### src/rtl/div_unit.sv
// Multi-cycle signed divider (MIPS DIV): restoring division on magnitudes, one
// quotient bit per clock, then sign correction. Remainder on hiOut, quotient on loOut.
module div_unit #(
  parameter int unsigned WIDTH = 32
) (
  input  logic             clk,
  input  logic             reset,
  input  logic             divStart,
  input  logic [WIDTH-1:0] divA,
  input  logic [WIDTH-1:0] divB,
  output logic [WIDTH-1:0] hiOut,
  output logic [WIDTH-1:0] loOut,
  output logic             divDone,
  output logic             divBusy,
  output logic             divZero
);

  localparam int unsigned CW = $clog2(WIDTH + 1);

  typedef enum logic [1:0] {IDLE, RUN, FIX, DONE} state_t;

  state_t           state_q, state_d;
  logic [CW-1:0]    cnt_q, cnt_d;
  logic [WIDTH-1:0] rem_q, rem_d;
  logic [WIDTH-1:0] quo_q, quo_d;
  logic [WIDTH-1:0] dvs_q, dvs_d;
  logic [WIDTH-1:0] hi_q, hi_d;
  logic [WIDTH-1:0] lo_q, lo_d;
  logic             quo_sign_q, quo_sign_d;
  logic             rem_sign_q, rem_sign_d;
  logic             zero_q, zero_d;

  logic [WIDTH-1:0] mag_a, mag_b;
  logic [WIDTH:0]   trial;

  always_comb begin
    state_d    = state_q;
    cnt_d      = cnt_q;
    rem_d      = rem_q;
    quo_d      = quo_q;
    dvs_d      = dvs_q;
    hi_d       = hi_q;
    lo_d       = lo_q;
    quo_sign_d = quo_sign_q;
    rem_sign_d = rem_sign_q;
    zero_d     = zero_q;

    mag_a = divA[WIDTH-1] ? -divA : divA;
    mag_b = divB[WIDTH-1] ? -divB : divB;
    // Shifted partial remainder with the next dividend bit, minus divisor, one bit wider
    trial = {rem_q, quo_q[WIDTH-1]} - {1'b0, dvs_q};

    unique case (state_q)
      IDLE: begin
        if (divStart) begin
          if (divB == '0) begin
            zero_d  = 1'b1;
            state_d = DONE;
          end else begin
            quo_d      = mag_a;
            dvs_d      = mag_b;
            rem_d      = '0;
            cnt_d      = '0;
            quo_sign_d = divA[WIDTH-1] ^ divB[WIDTH-1];
            rem_sign_d = divA[WIDTH-1];
            zero_d     = 1'b0;
            state_d    = RUN;
          end
        end
      end
      RUN: begin
        if (!trial[WIDTH]) begin
          rem_d = trial[WIDTH-1:0];
          quo_d = {quo_q[WIDTH-2:0], 1'b1};
        end else begin
          rem_d = {rem_q[WIDTH-2:0], quo_q[WIDTH-1]};
          quo_d = {quo_q[WIDTH-2:0], 1'b0};
        end
        cnt_d = cnt_q + 1'b1;
        if (cnt_q == CW'(WIDTH - 1)) state_d = FIX;
      end
      FIX: begin
        lo_d    = quo_sign_q ? -quo_q : quo_q;
        hi_d    = rem_sign_q ? -rem_q : rem_q;
        state_d = DONE;
      end
      DONE: state_d = IDLE;
      default: state_d = IDLE;
    endcase
  end

  always_ff @(posedge clk) begin
    if (!reset) begin
      state_q    <= IDLE;
      cnt_q      <= '0;
      rem_q      <= '0;
      quo_q      <= '0;
      dvs_q      <= '0;
      hi_q       <= '0;
      lo_q       <= '0;
      quo_sign_q <= 1'b0;
      rem_sign_q <= 1'b0;
      zero_q     <= 1'b0;
    end else begin
      state_q    <= state_d;
      cnt_q      <= cnt_d;
      rem_q      <= rem_d;
      quo_q      <= quo_d;
      dvs_q      <= dvs_d;
      hi_q       <= hi_d;
      lo_q       <= lo_d;
      quo_sign_q <= quo_sign_d;
      rem_sign_q <= rem_sign_d;
      zero_q     <= zero_d;
    end
  end

  assign hiOut   = hi_q;
  assign loOut   = lo_q;
  assign divZero = zero_q;
  assign divDone = (state_q == DONE);
  assign divBusy = (state_q != IDLE);

endmodule

### config.mk
export PLATFORM = ihp-sg13g2
export DESIGN_NAME = div_unit
export DESIGN_NICKNAME = d
export VERILOG_FILES = /design/src/rtl/div_unit.sv
export SDC_FILE = /design/constraint.sdc
export NUM_CORES = 1
export LEC_CHECK = 0
export BUFFER_PORTS_ARGS = -buffer_cell sg13g2_buf_4
export CAP_MARGIN = 0
export CORE_MARGIN = 20
export CORE_UTILIZATION = 58
export DETAILED_ROUTE_END_ITERATION = 10
export GPL_TIMING_DRIVEN = 0
export HOLD_SLACK_MARGIN = 0.06
export PLACE_DENSITY = 0.87
export SKIP_LAST_GASP = 1
export SLEW_MARGIN = 30
export SYNTH_ARGS = -nofsm -noshare
export SYNTH_HDL_FRONTEND = slang
export SYNTH_SLANG_ARGS = --single-unit
### constraint.sdc
create_clock -name clk -period 3.4 [get_ports clk]
set_input_delay 0.17 -clock clk [delete_from_list [all_inputs] [get_ports clk]]
set_output_delay 0.17 -clock clk [all_outputs]
set_load 0.1 [all_outputs]
# After elaboration in Yosys (flattened, before gate mapping)
# Index checks and enable logic that the tools add are counted.
word_totals:
  input_bits: 67
  memories: 0
  reg_bits: 171
  output_inout_bits: 67
  elab_cells: 53
  latch_bits: 0
  ram_bits: 0
  mem_bits_ro: 0
classes:
  n_reduce_logical: 8
  magnitude_cmp: 0
  eq_ne: 7
  bitwise: 2
  mul: 0
  shift: 0
  n_addsub: 6
  muxes: 20
  div: 0
ops:
  columns: ["operator", "count"]
  rows:
  - ["$mux 32", 9]
  - ["$neg 32->32", 4]
  - ["$pmux 32 s2", 2]
  - ["$sub 33x32->33", 1]
  - ["$logic_not 32->1", 1]
  - ["$mux 6", 2]
  - ["$pmux 6 s2", 1]
  - ["$pmux 2 s4", 1]
  - ["$add 6x1->6 const B", 1]
  - ["$eq 6x5->1 const B", 1]
  - ["$mux 2", 3]
  - ["$ne 2x2->1 const B", 3]
  - ["$reduce_and 3->1", 2]
  - ["$eq 2x2->1 const B", 2]
  - ["$reduce_and 2->1", 2]
  - ["$reduce_bool 2->1", 2]
  - ["$eq 2x1->1 const B", 1]
  - ["$logic_not 2->1", 1]
  - ["$mux 1", 2]
  - ["$not 1->1", 1]
  - ["$xor 1x1->1", 1]

# Depth between registers and ports, before layout
# Gate-level depths: netlist of the first run.
logic_depth:
  ltp_word: 5
  ltp_mapped: 20
  mapped_depth_nobuf: 13

# Worst setup path before layout of the first run
# Ideal clock, no wire load.
synth_timing:
  path_type: "register -> register"
  start: "register quo_q[0]"
  end: "register lo_q[31], in the netlist loOut[31]"
  t_required_ns: 3.277
  stages_incl_launch_ff: 15
  setup_ns: 0.123
  n_path_buf: 1
  t_arrival_ns: 2.264
  synth_period_minus_slack_ns: 2.387
  path_slack_ns: 1.013
  path_cell_list: "dfrbpq_1 -> buf_16 -> or4_2 -> nor4_2 -> and4_2 -> nand4_1 -> nor4_2 -> and4_2 -> nand3b_1 -> nor3_2 -> nor2b_2 -> nand4_1 -> o21ai_1 -> xor2_1 -> o21ai_1"
synth_via:
  elab_chain_len: 2
synth_rtl:
  columns: ["item", "line_no", "text"]
  rows:
  - ["start, declared", "25", "logic [WIDTH-1:0] quo_q, quo_d;"]
  - ["start signal, assigned", "108", "quo_q <= quo_d;"]
  - ["$neg 32->32", "83", "lo_d = quo_sign_q ? -quo_q : quo_q;"]
  - ["$mux 32", "83", null]
  - ["end signal, assigned", "111", "lo_q <= lo_d;"]
  - ["end, declared", "28", "logic [WIDTH-1:0] lo_q, lo_d;"]
# Every way passes these cells.
# A chain may end at the register's enable or synchronous reset.

# Final worst setup path of the first run
layout_timing:
  start: "input divB[0]"
  end: "register quo_q[16]"
layout_via:
  elab_chain_len: 3
layout_rtl:
  columns: ["item", "line_no", "text"]
  rows:
  - ["start, declared", "10", "input logic [WIDTH-1:0] divB,"]
  - ["$logic_not 32->1", "56", "if (divB == '0) begin"]
  - ["$ne 2x2->1 (no line)", null, null]
  - ["$reduce_and 3->1 (no line)", null, null]
# Every way passes these cells.

==> results of run 1 <==
-- cell families (layout without fill, tap and decap cells) --
logic type             after synthesis  count (layout)  share of synthesized area (%)
AO/OA/AOI/OAI                      317             317                           14.2
AND/OR/NAND/NOR                    724             724                           29.5
other                                1             171                         0.0334
buffers and inverters              207             512                           7.42
XOR/XNOR                           153             153                           10.2
flip-flops                         171             171                           38.6
-- registers in the layout (all words and copies together), names as in the netlist --
name and count:
state_q 2, quo_q 32, rem_q 32, hiOut 32
rem_sign_q 1, loOut 32, quo_sign_q 1, cnt_q 6
divZero 1, dvs_q 32
-- per-stage QoR --
step	setup WS, ns	util, %
after global placement	0.707	68.1
after global routing	0.00828	75.1
after floorplan	1.01	-
after detailed placement	0.0562	70.1
after CTS	0.0721	74.9
final	0.228	75.1
-- power breakdown --
part / total [uW] / internal (uW) / switching [uW]
clock: 2100 / 1410 / 697
combinational: 754 / 300 / 454
sequential: 2850 / 2810 / 43.0
-- per-layer routing --
metal   GRT usage, %  share of wire [%]
Metal2          33.0                 48
Metal3          21.4                 45
Metal4         0.529                6.7
Metal5             0               0.15
-- worst paths after layout --
check	cells after the start	end	slack (ns)
worst min register to register	2	loOut[27]	0.29
worst min-delay path	4	quo_q[25]	0.08
worst max register to register	23	rem_q[18]	0.24
worst max-delay path	18	quo_q[16]	0.23
-- area by class of cell --
cell class | count | area, um2 | area share, %
clock buffers | 49 | 1500 | 5.49
repair buffers | 245 | 2860 | 10.4
multi-input cells | 1194 | 11700 | 42.8
flip-flops and latches | 171 | 8380 | 30.6
clock inverters | 11 | 59.9 | 0.219
inverters | 58 | 316 | 1.15
plain buffers | 149 | 1300 | 4.73
tie cells | 171 | 1240 | 4.53
-- placed cells by master (no fill, tap or decap), drive strengths merged --
cell	netlist	layout
xor2	37	37
tiehi	1	171
nor2	151	151
o21ai	105	105
nor4	18	18
nand2	200	200
and2	22	22
buf	148	429
nand3	67	67
nand2b	56	56
or3	14	14
a221oi	17	17
a21oi	139	139
or2	23	23
inv	58	69
or4	34	34
nand4	29	29
xnor2	116	116
and4	2	2
and3	5	5
nor2b	42	42
dlygate4sd3	0	13
dfrbpq	171	171
dlygate4sd2	1	1
nand3b	10	10
nor3	51	51
a21o	9	9
a22oi	47	47
-- worst register-to-register path, stage delays in order, from the launching register on --
cell and delay (ns):
dfrbpq_1 0.17, buf_4 0.08, buf_1 0.16, nand2b_1 0.16
a221oi_1 0.19, or2_1 0.11, buf_2 0.09, a21o_1 0.15
a21o_1 0.15, buf_2 0.12, a21oi_1 0.10, o21ai_1 0.19
nand4_1 0.20, nand3_1 0.07, buf_2 0.11, a221oi_1 0.06
nor3_1 0.13, buf_2 0.13, buf_4 0.11, buf_2 0.14
buf_2 0.12, buf_1 0.16, nand2_1 0.08, nand3_1 0.05
-- repair_timing --
action / 4_1_cts / 5_1_grt
hold endpoints to repair: 13 / 0
setup endpoints to repair: 0 / 51
resized for setup: 0 / 2
hold buffers: 13 / 0
setup buffers: 0 / 5
==> results.json, run 1 <==
{
  "status": "finished, violations left",
  "violations": "fanout limit",
  "cts_sinks": 171,
  "clock_skew_ns": 0.0103,
  "syn-cell-area_um2": 21700,
  "setup_tns_ns": 0,
  "antenna_found_initial": 0,
  "hold_slack_ns": 0.0837,
  "cp_top_family": "simple AND/OR/NAND/NOR gates",
  "cts_buffers": 49,
  "metal2_length_um": 26700,
  "synth_top_area_share_pct": 38.6,
  "synth_top_flop_cell": "dfrbpq_1",
  "cts_max_path_buffers": 3,
  "crit_slowest_cell": "dlygate4sd3_1",
  "placedCellCount": 1970,
  "cpPeakStageDelay_ns": 0.36,
  "cp-start-kind": "input port",
  "maxSlewHeadroom_pct": 86.3,
  "synthTopCellsByCount": "nand2_1 (200), dfrbpq_1 (171), nor2_1 (151)",
  "grt_pass1_vias": 12100,
  "hp-class": "input port to register",
  "min_from": "divA[25]",
  "synth_area_leaders": "dfrbpq_1 (39%), xnor2_1 (7.8%), nand2_1 (6.7%)",
  "placed_area_um2": 25500,
  "drive_above_1_share_pct": 11.4,
  "routed_via_density": 6.15,
  "dieArea_um2": 54500,
  "fmax_mhz": 315,
  "die_h_um": 234,
  "synth_cells": 1573,
  "grt_pass1_wl_um": 85400,
  "antenna_cells": 0,
  "synth_top_area_cell": "dfrbpq_1",
  "critical_path_class": "input port to register",
  "cap_violations": 0,
  "finalHoldViolations": 0,
  "clockRootBuffer": "buf_8",
  "fin_area_um2": 27400,
  "setup_viol": 0,
  "grt_max_degree": 17,
  "hpwl_um": 44400,
  "path_cells": "dlygate4sd3_1, buf_4, nor4_2, nand4_1, nor4_2, nand4_1, nor4_2, nand4_1, buf_4, nor3_2, nand2b_1, buf_4, buf_1, buf_4, buf_1, nor2_1, a221oi_1, nor2_1",
  "ys_ff_latch": 171,
  "drv_fanout": 1,
  "rr_startpoint": "rem_q[0]",
  "ys.warnings.count": 1,
  "required_ns": 3.65,
  "power_uw": 5710,
  "wl_metal4_um": 3740,
  "nets": 2106,
  "grt-ovfl-total": 0,
  "power.density_nw_per_um2": 209,
  "std_cell_rows": 50,
  "initial_utilization_pct": 59.5,
  "end_kind": "register",
  "drcViolationCount": 0,
  "worstSkewPairLatency_ns": 0.38,
  "ir_drop_v": 0.00384,
  "grt_usage_pct": 13.4,
  "crit_top_cell": "buf_4",
  "place.gp.congestion": 0.545,
  "htree_levels": 5,
  "drt_iter0_markers": 786,
  "core_um2": 36500,
  "cp-startpoint": "divB[0]",
  "worst-path-buf-inv": 7,
  "syn_area_per_cell_um2": 13.8,
  "io_pins": 134,
  "syn_to_final_growth_pct": 26.1,
  "stdcell_count": 2048,
  "crit_arrival_ns": 3.42,
  "period_share_pct": 93.3,
  "p_leak_uw": 0.759,
  "yosysMostFrequentCell": "nand2_1",
  "worst_pin_slew_ns": 0.344,
  "taps": 0,
  "drtPass1Iterations": 5,
  "drv_slew": 0,
  "final.fill_count": 1612,
  "rsz0062_at_grt": "no",
  "num_vias": 12600,
  "wl_um": 55500,
  "port_buffers": 131,
  "path_clk_slew_ns": 0.03,
  "yosysUniqueCellTypes": 37,
  "detail-route-antenna-nets": 0,
  "cts_tree": "done",
  "period_minus_slack_ns": 3.17,
  "seq_area_frac_synth_pct": 38.6,
  "wl_metal3_um": 25000,
  "wl_per_cell_um": 27.1,
  "die_x_um": 234,
  "crit_fanout": 8
}
No activity file was read; power rests on OpenSTA's default activity.
==> run 2, diff against run 1 <==
- CELL_PAD_IN_SITES_DETAIL_PLACEMENT: unset -> 0
- CELL_PAD_IN_SITES_GLOBAL_PLACEMENT: unset -> 2
- CORE_UTILIZATION: 58 -> 38
- PLACE_DENSITY: 0.87 -> 0.89
==> results.json, run 2 (same netlist as run 1, synthesis figures left out) <==
{
  "status": "finished, violations left",
  "violations": "fanout limit",
  "std_cell_rows": 62,
  "r2r-end": "rem_q[27]",
  "grt_pass1_vias": 12300,
  "end_kind": "register",
  "r2r_cells": 23,
  "rsz0062_at_grt": "no",
  "drtPass1Iterations": 4,
  "finalHoldViolations": 0,
  "drv_slew": 0,
  "crit_arrival_ns": 3.44,
  "final_cell_mix": "buf_1 (211), nand2_1 (200), dfrbpq_1 (171), tiehi (171), nor2_1 (151)",
  "cp-start-kind": "input port",
  "cp-startpoint": "divB[3]",
  "grt_max_degree": 17,
  "syn_to_final_growth_pct": 27.1,
  "grt_use_metal4_pct": 0.194,
  "grt_pass1_wl_um": 88600,
  "combinationalPowerShare_pct": 13.3,
  "final_core_util_pct": 49.4,
  "grt-ovfl-total": 0,
  "antenna_cells": 0,
  "dieArea_um2": 77900,
  "power_frac_clock_pct": 37.3,
  "power.density_nw_per_um2": 209,
  "maxSlewHeadroom_pct": 87.0,
  "cts_sinks": 171,
  "crit_fanout": 8,
  "initial_utilization_pct": 38.8,
  "nets": 2121,
  "fmax_mhz": 314,
  "detail-route-antenna-nets": 0,
  "num_vias": 12000,
  "clock_skew_ns": 0.00679,
  "required_ns": 3.65,
  "power.internal_uw": 4520,
  "path_clk_slew_ns": 0.03,
  "taps": 0,
  "hp-class": "input port to register",
  "wl_um": 59300,
  "drive_above_1_share_pct": 11.4,
  "seq_power_share_pct": 49.5,
  "worstSkewPairLatency_ns": 0.38,
  "die_h_um": 279,
  "clockRootBuffer": "buf_8",
  "routed_via_density": 5.82,
  "drv_fanout": 1,
  "cts_buffers": 49,
  "wl_per_cell_um": 28.7,
  "cts_max_path_buffers": 3,
  "period_share_pct": 93.7,
  "grt-busiest-layer": "Metal2",
  "critical_path_class": "input port to register",
  "io_pins": 134,
  "drt_iter0_markers": 643,
  "rr_startpoint": "rem_q[0]",
  "antenna_found_initial": 0,
  "use_metal3_pct": 16.9,
  "grt_usage_pct": 9.99,
  "cp-endpoint": "quo_q[16]",
  "worst_pin_slew_ns": 0.326,
  "switching_share_pct": 21.4,
  "setup_tns_ns": 0,
  "core_um2": 55900,
  "metal2_usage_pct": 23.6,
  "cts_tree": "done",
  "final_common_cell": "buf_1",
  "die_x_um": 279,
  "setup_viol": 0,
  "final.fill_count": 3410,
  "cap_violations": 0,
  "port_buffers": 131,
  "place.gp.congestion": 0.530,
  "period_minus_slack_ns": 3.18,
  "p_leak_uw": 1.91,
  "p_sw_uw": 1230,
  "drcViolationCount": 0,
  "hpwl_um": 48000,
  "htree_levels": 5,
  "ir_drop_v": 0.00696,
  "r2r_setup_slack_ns": 0.30
}
-- run 2: area by class of cell --
type | count | area (um2) | share of cell area [%]
multi-input cells | 1194 | 11700 | 42.5
flip-flops and latches | 171 | 8380 | 30.3
repair buffers | 260 | 3080 | 11.2
clock buffers | 49 | 1500 | 5.45
plain buffers | 149 | 1300 | 4.69
tie cells | 171 | 1240 | 4.50
inverters | 58 | 316 | 1.14
clock inverters | 11 | 59.9 | 0.217
-- run 2: how the worst min path moves through the flow --
stage / start / end / depth (start not counted)
floorplan: divB[0] / dvs_q[0] / 2
global placement: loOut[26] / loOut[26] / 2
detailed placement: loOut[26] / loOut[26] / 2
CTS: divA[11] / quo_q[11] / 4
global route: divB[0] / dvs_q[1] / 5
finish: divB[19] / dvs_q[19] / 4
-- run 2: what timing repair did --
action                     in CTS  in global routing
hold endpoints to repair       27                  0
gates resized for setup         0                  3
setup buffers                   0                  7
setup endpoints to repair       0                 54
hold buffers                   26                  0
-- run 2: through the flow --
stage	power (uW)	instances	area [um2]	worst slack (ns)	hold slack, ns
floorplan	3340	1743	23000	1.01	0.276
global placement	3560	1874	24900	0.423	0.280
detailed placement	3600	1970	25500	-0.0774	0.282
CTS	5770	2056	27500	0.00270	0.0601
global route	5950	2063	27600	0.0158	0.0698
finish	5760	2063	27600	0.216	0.0871
-- run 2: power groups by stage --
stage | clock network [uW] | logic, uW | registers, uW
6_report | 2150 | 763 | 2850
5_1_grt | 2250 | 839 | 2850
4_1_cts | 2170 | 750 | 2850
3_5_place_dp | 0 | 727 | 2880
3_3_place_gp | 0 | 684 | 2870
2_1_floorplan | 0 | 483 | 2860
-- run 2: layer usage --
metal	up-vias	wire, um
Metal1	6249	-
Metal2	5518	29800
Metal3	240	27700
Metal4	2	1700
Metal5	-	6
-- run 2: critical path, cell delays in order --
cell and delay (ns):
dlygate4sd3_1 0.37, buf_4 0.09, nor4_2 0.15, nand4_1 0.23
nor4_2 0.18, nand4_1 0.29, nor4_2 0.18, buf_2 0.15
nand4_1 0.10, buf_2 0.12, nor3_2 0.20, nand2b_1 0.13
buf_4 0.10, buf_1 0.24, buf_4 0.21, buf_1 0.27
nor2_1 0.10, a221oi_1 0.10, nor2_1 0.06
==> run 3, diff against run 2 <==
==> constraint.sdc (replaced) <==
create_clock -name clk -period 3.4 [get_ports clk]
set_input_delay 0.68 -clock clk [delete_from_list [all_inputs] [get_ports clk]]
set_output_delay 0.68 -clock clk [all_outputs]
set_load 0.1 [all_outputs]
==> results.json, run 3 (same netlist as run 1, synthesis figures left out) <==
{
  "drv_slew": 0,
  "status": "finished, violations left",
  "p_leak_uw": 1.92,
  "antenna_cells": 0,
  "std_cell_rows": 62,
  "final_common_cell": "buf_1",
  "critical_path_class": "input port to register",
  "final_cell_mix": "buf_1 (210), nand2_1 (200), dfrbpq_1 (171), tiehi (171), nor2_1 (151)",
  "crit_slowest_cell": "buf_1",
  "routed_via_density": 5.86,
  "place.gp.congestion": 0.530,
  "taps": 0,
  "num_vias": 11900,
  "setup_viol": 0,
  "die_h_um": 279,
  "wl_um": 59100,
  "drt_iter0_markers": 652,
  "path_clk_slew_ns": 0.03,
  "worst_pin_slew_ns": 0.341,
  "final_core_util_pct": 48.7,
  "path_cells": "buf_4, nor4_2, nand4_1, nor4_2, nand4_1, buf_4, nor4_2, buf_2, nand4_1, buf_2, nor3_2, nand2b_1, buf_4, buf_1, buf_2, buf_1, nand2_1, a21oi_1",
  "cpPeakStageDelay_ns": 0.25,
  "fmax_mhz": 315,
  "power.density_nw_per_um2": 211,
  "initial_utilization_pct": 38.8,
  "cts_sinks": 171,
  "dieArea_um2": 77900,
  "drv_fanout": 1,
  "worstSkewPairLatency_ns": 0.38,
  "hpwl_um": 48000,
  "io_pins": 134,
  "grt_pass1_wl_um": 88400,
  "detail-route-antenna-nets": 0,
  "ir_drop_v": 0.00695,
  "cts_max_path_buffers": 3,
  "period_minus_slack_ns": 3.17,
  "required_ns": 3.64,
  "cap_violations": 0,
  "end_kind": "register",
  "drcViolationCount": 0,
  "port_buffers": 131,
  "grt-ovfl-total": 0,
  "multiInputGateArea_um2": 11700,
  "syn_to_final_growth_pct": 25.2,
  "worst-path-buf-inv": 8,
  "crit_arrival_ns": 3.42,
  "setup_tns_ns": 0,
  "core_um2": 55900,
  "crit_fanout": 8,
  "nets": 2096,
  "cp_top_family": "simple AND/OR/NAND/NOR gates",
  "clock_skew_ns": 0.00747,
  "cts_buffers": 49,
  "final.fill_count": 3440,
  "hold_slack_ns": 0.285,
  "grt_max_degree": 17,
  "period_share_pct": 93.3,
  "maxSlewHeadroom_pct": 86.4,
  "wl_per_cell_um": 29.0,
  "violations": "fanout limit",
  "clockRootBuffer": "buf_8",
  "hp-class": "register to register",
  "drtPass1Iterations": 5,
  "drive_above_1_share_pct": 11.6,
  "grt_usage_pct": 9.97,
  "rsz0062_at_grt": "no",
  "cts_tree": "done",
  "htree_levels": 5,
  "finalHoldViolations": 0,
  "grt_pass1_vias": 12200,
  "cp-start-kind": "input port",
  "seq_area_um2": 8380,
  "die_x_um": 279,
  "pre_cts_ws_ns": -0.587,
  "antenna_found_initial": 0,
  "setup_ws_ns": 0.227
}
==> run 3: cell count changes in the layout (fill, tap and decap cells not counted), sizes merged <==
cell / previous run / this run
dlygate4sd3: 26 / 0
buf: 431 / 432
==> run 3: power breakdown <==
group | internal (uW) | switching (uW)
combinational | 292 | 451
clock | 1410 | 739
sequential | 2810 | 41.4
==> run 3: cell type report <==
class	instances	area share, %
Inverter	58	1.16
Timing Repair Buffer	235	9.83
Buffer	149	4.76
Multi-Input combinational cell	1194	43.1
Clock inverter	11	0.220
Clock buffer	49	5.53
Sequential cell	171	30.8
Tie cell	171	4.56
==> run 3: worst paths after layout <==
check / start / to / slack [ns] / cells after the start
setup / recovery: divB[0] / rem_sign_q / 0.23 / 18
hold / removal: loOut[26] / loOut[26] / 0.28 / 2
setup reg to reg: rem_q[0] / rem_q[27] / 0.31 / 23
hold reg to reg: loOut[26] / loOut[26] / 0.28 / 2
==> run 3: metrics by stage <==
| stage | cells | area, um2 | total power (uW) |
|---|---|---|---|
| after floorplan | 1743 | 23000 | 3340 |
| after global placement | 1874 | 24900 | 3560 |
| after detailed placement | 1970 | 25500 | 3600 |
| after CTS | 2034 | 27100 | 5750 |
| after global routing | 2038 | 27200 | 5930 |
| final | 2038 | 27200 | 5740 |
==> run 3: what timing repair did <==
action / 4_1_cts / 5_1_grt
setup buffers: 4 / 4
pin swaps: 2 / 4
resized for setup: 0 / 4
hold buffers: 0 / 0
endpoints found under the setup margin: 26 / 23
endpoints found under the hold margin: 0 / 0
==> run 3: worst reg2reg max path, stage delays in order, from the launching register on <==
cell	delay (ns)
dfrbpq_1	0.17
buf_4	0.07
buf_1	0.14
nand2b_1	0.15
a221oi_1	0.20
or2_1	0.11
buf_2	0.09
a21o_1	0.15
a21o_1	0.14
buf_2	0.13
a21oi_1	0.12
o21ai_1	0.18
nand4_1	0.18
nand3_1	0.07
buf_2	0.11
a221oi_1	0.07
nor3_1	0.12
buf_2	0.13
buf_4	0.11
buf_2	0.16
buf_2	0.13
buf_2	0.13
nand2_1	0.07
nand3_1	0.06
==> run 3: routing by layer <==
metal   track usage (%)  wire (um)  share of wire, %
Metal5                0         86              0.15
Metal2             23.5      29600                50
Metal3             16.8      27700                47
Metal4            0.194       1830               3.1
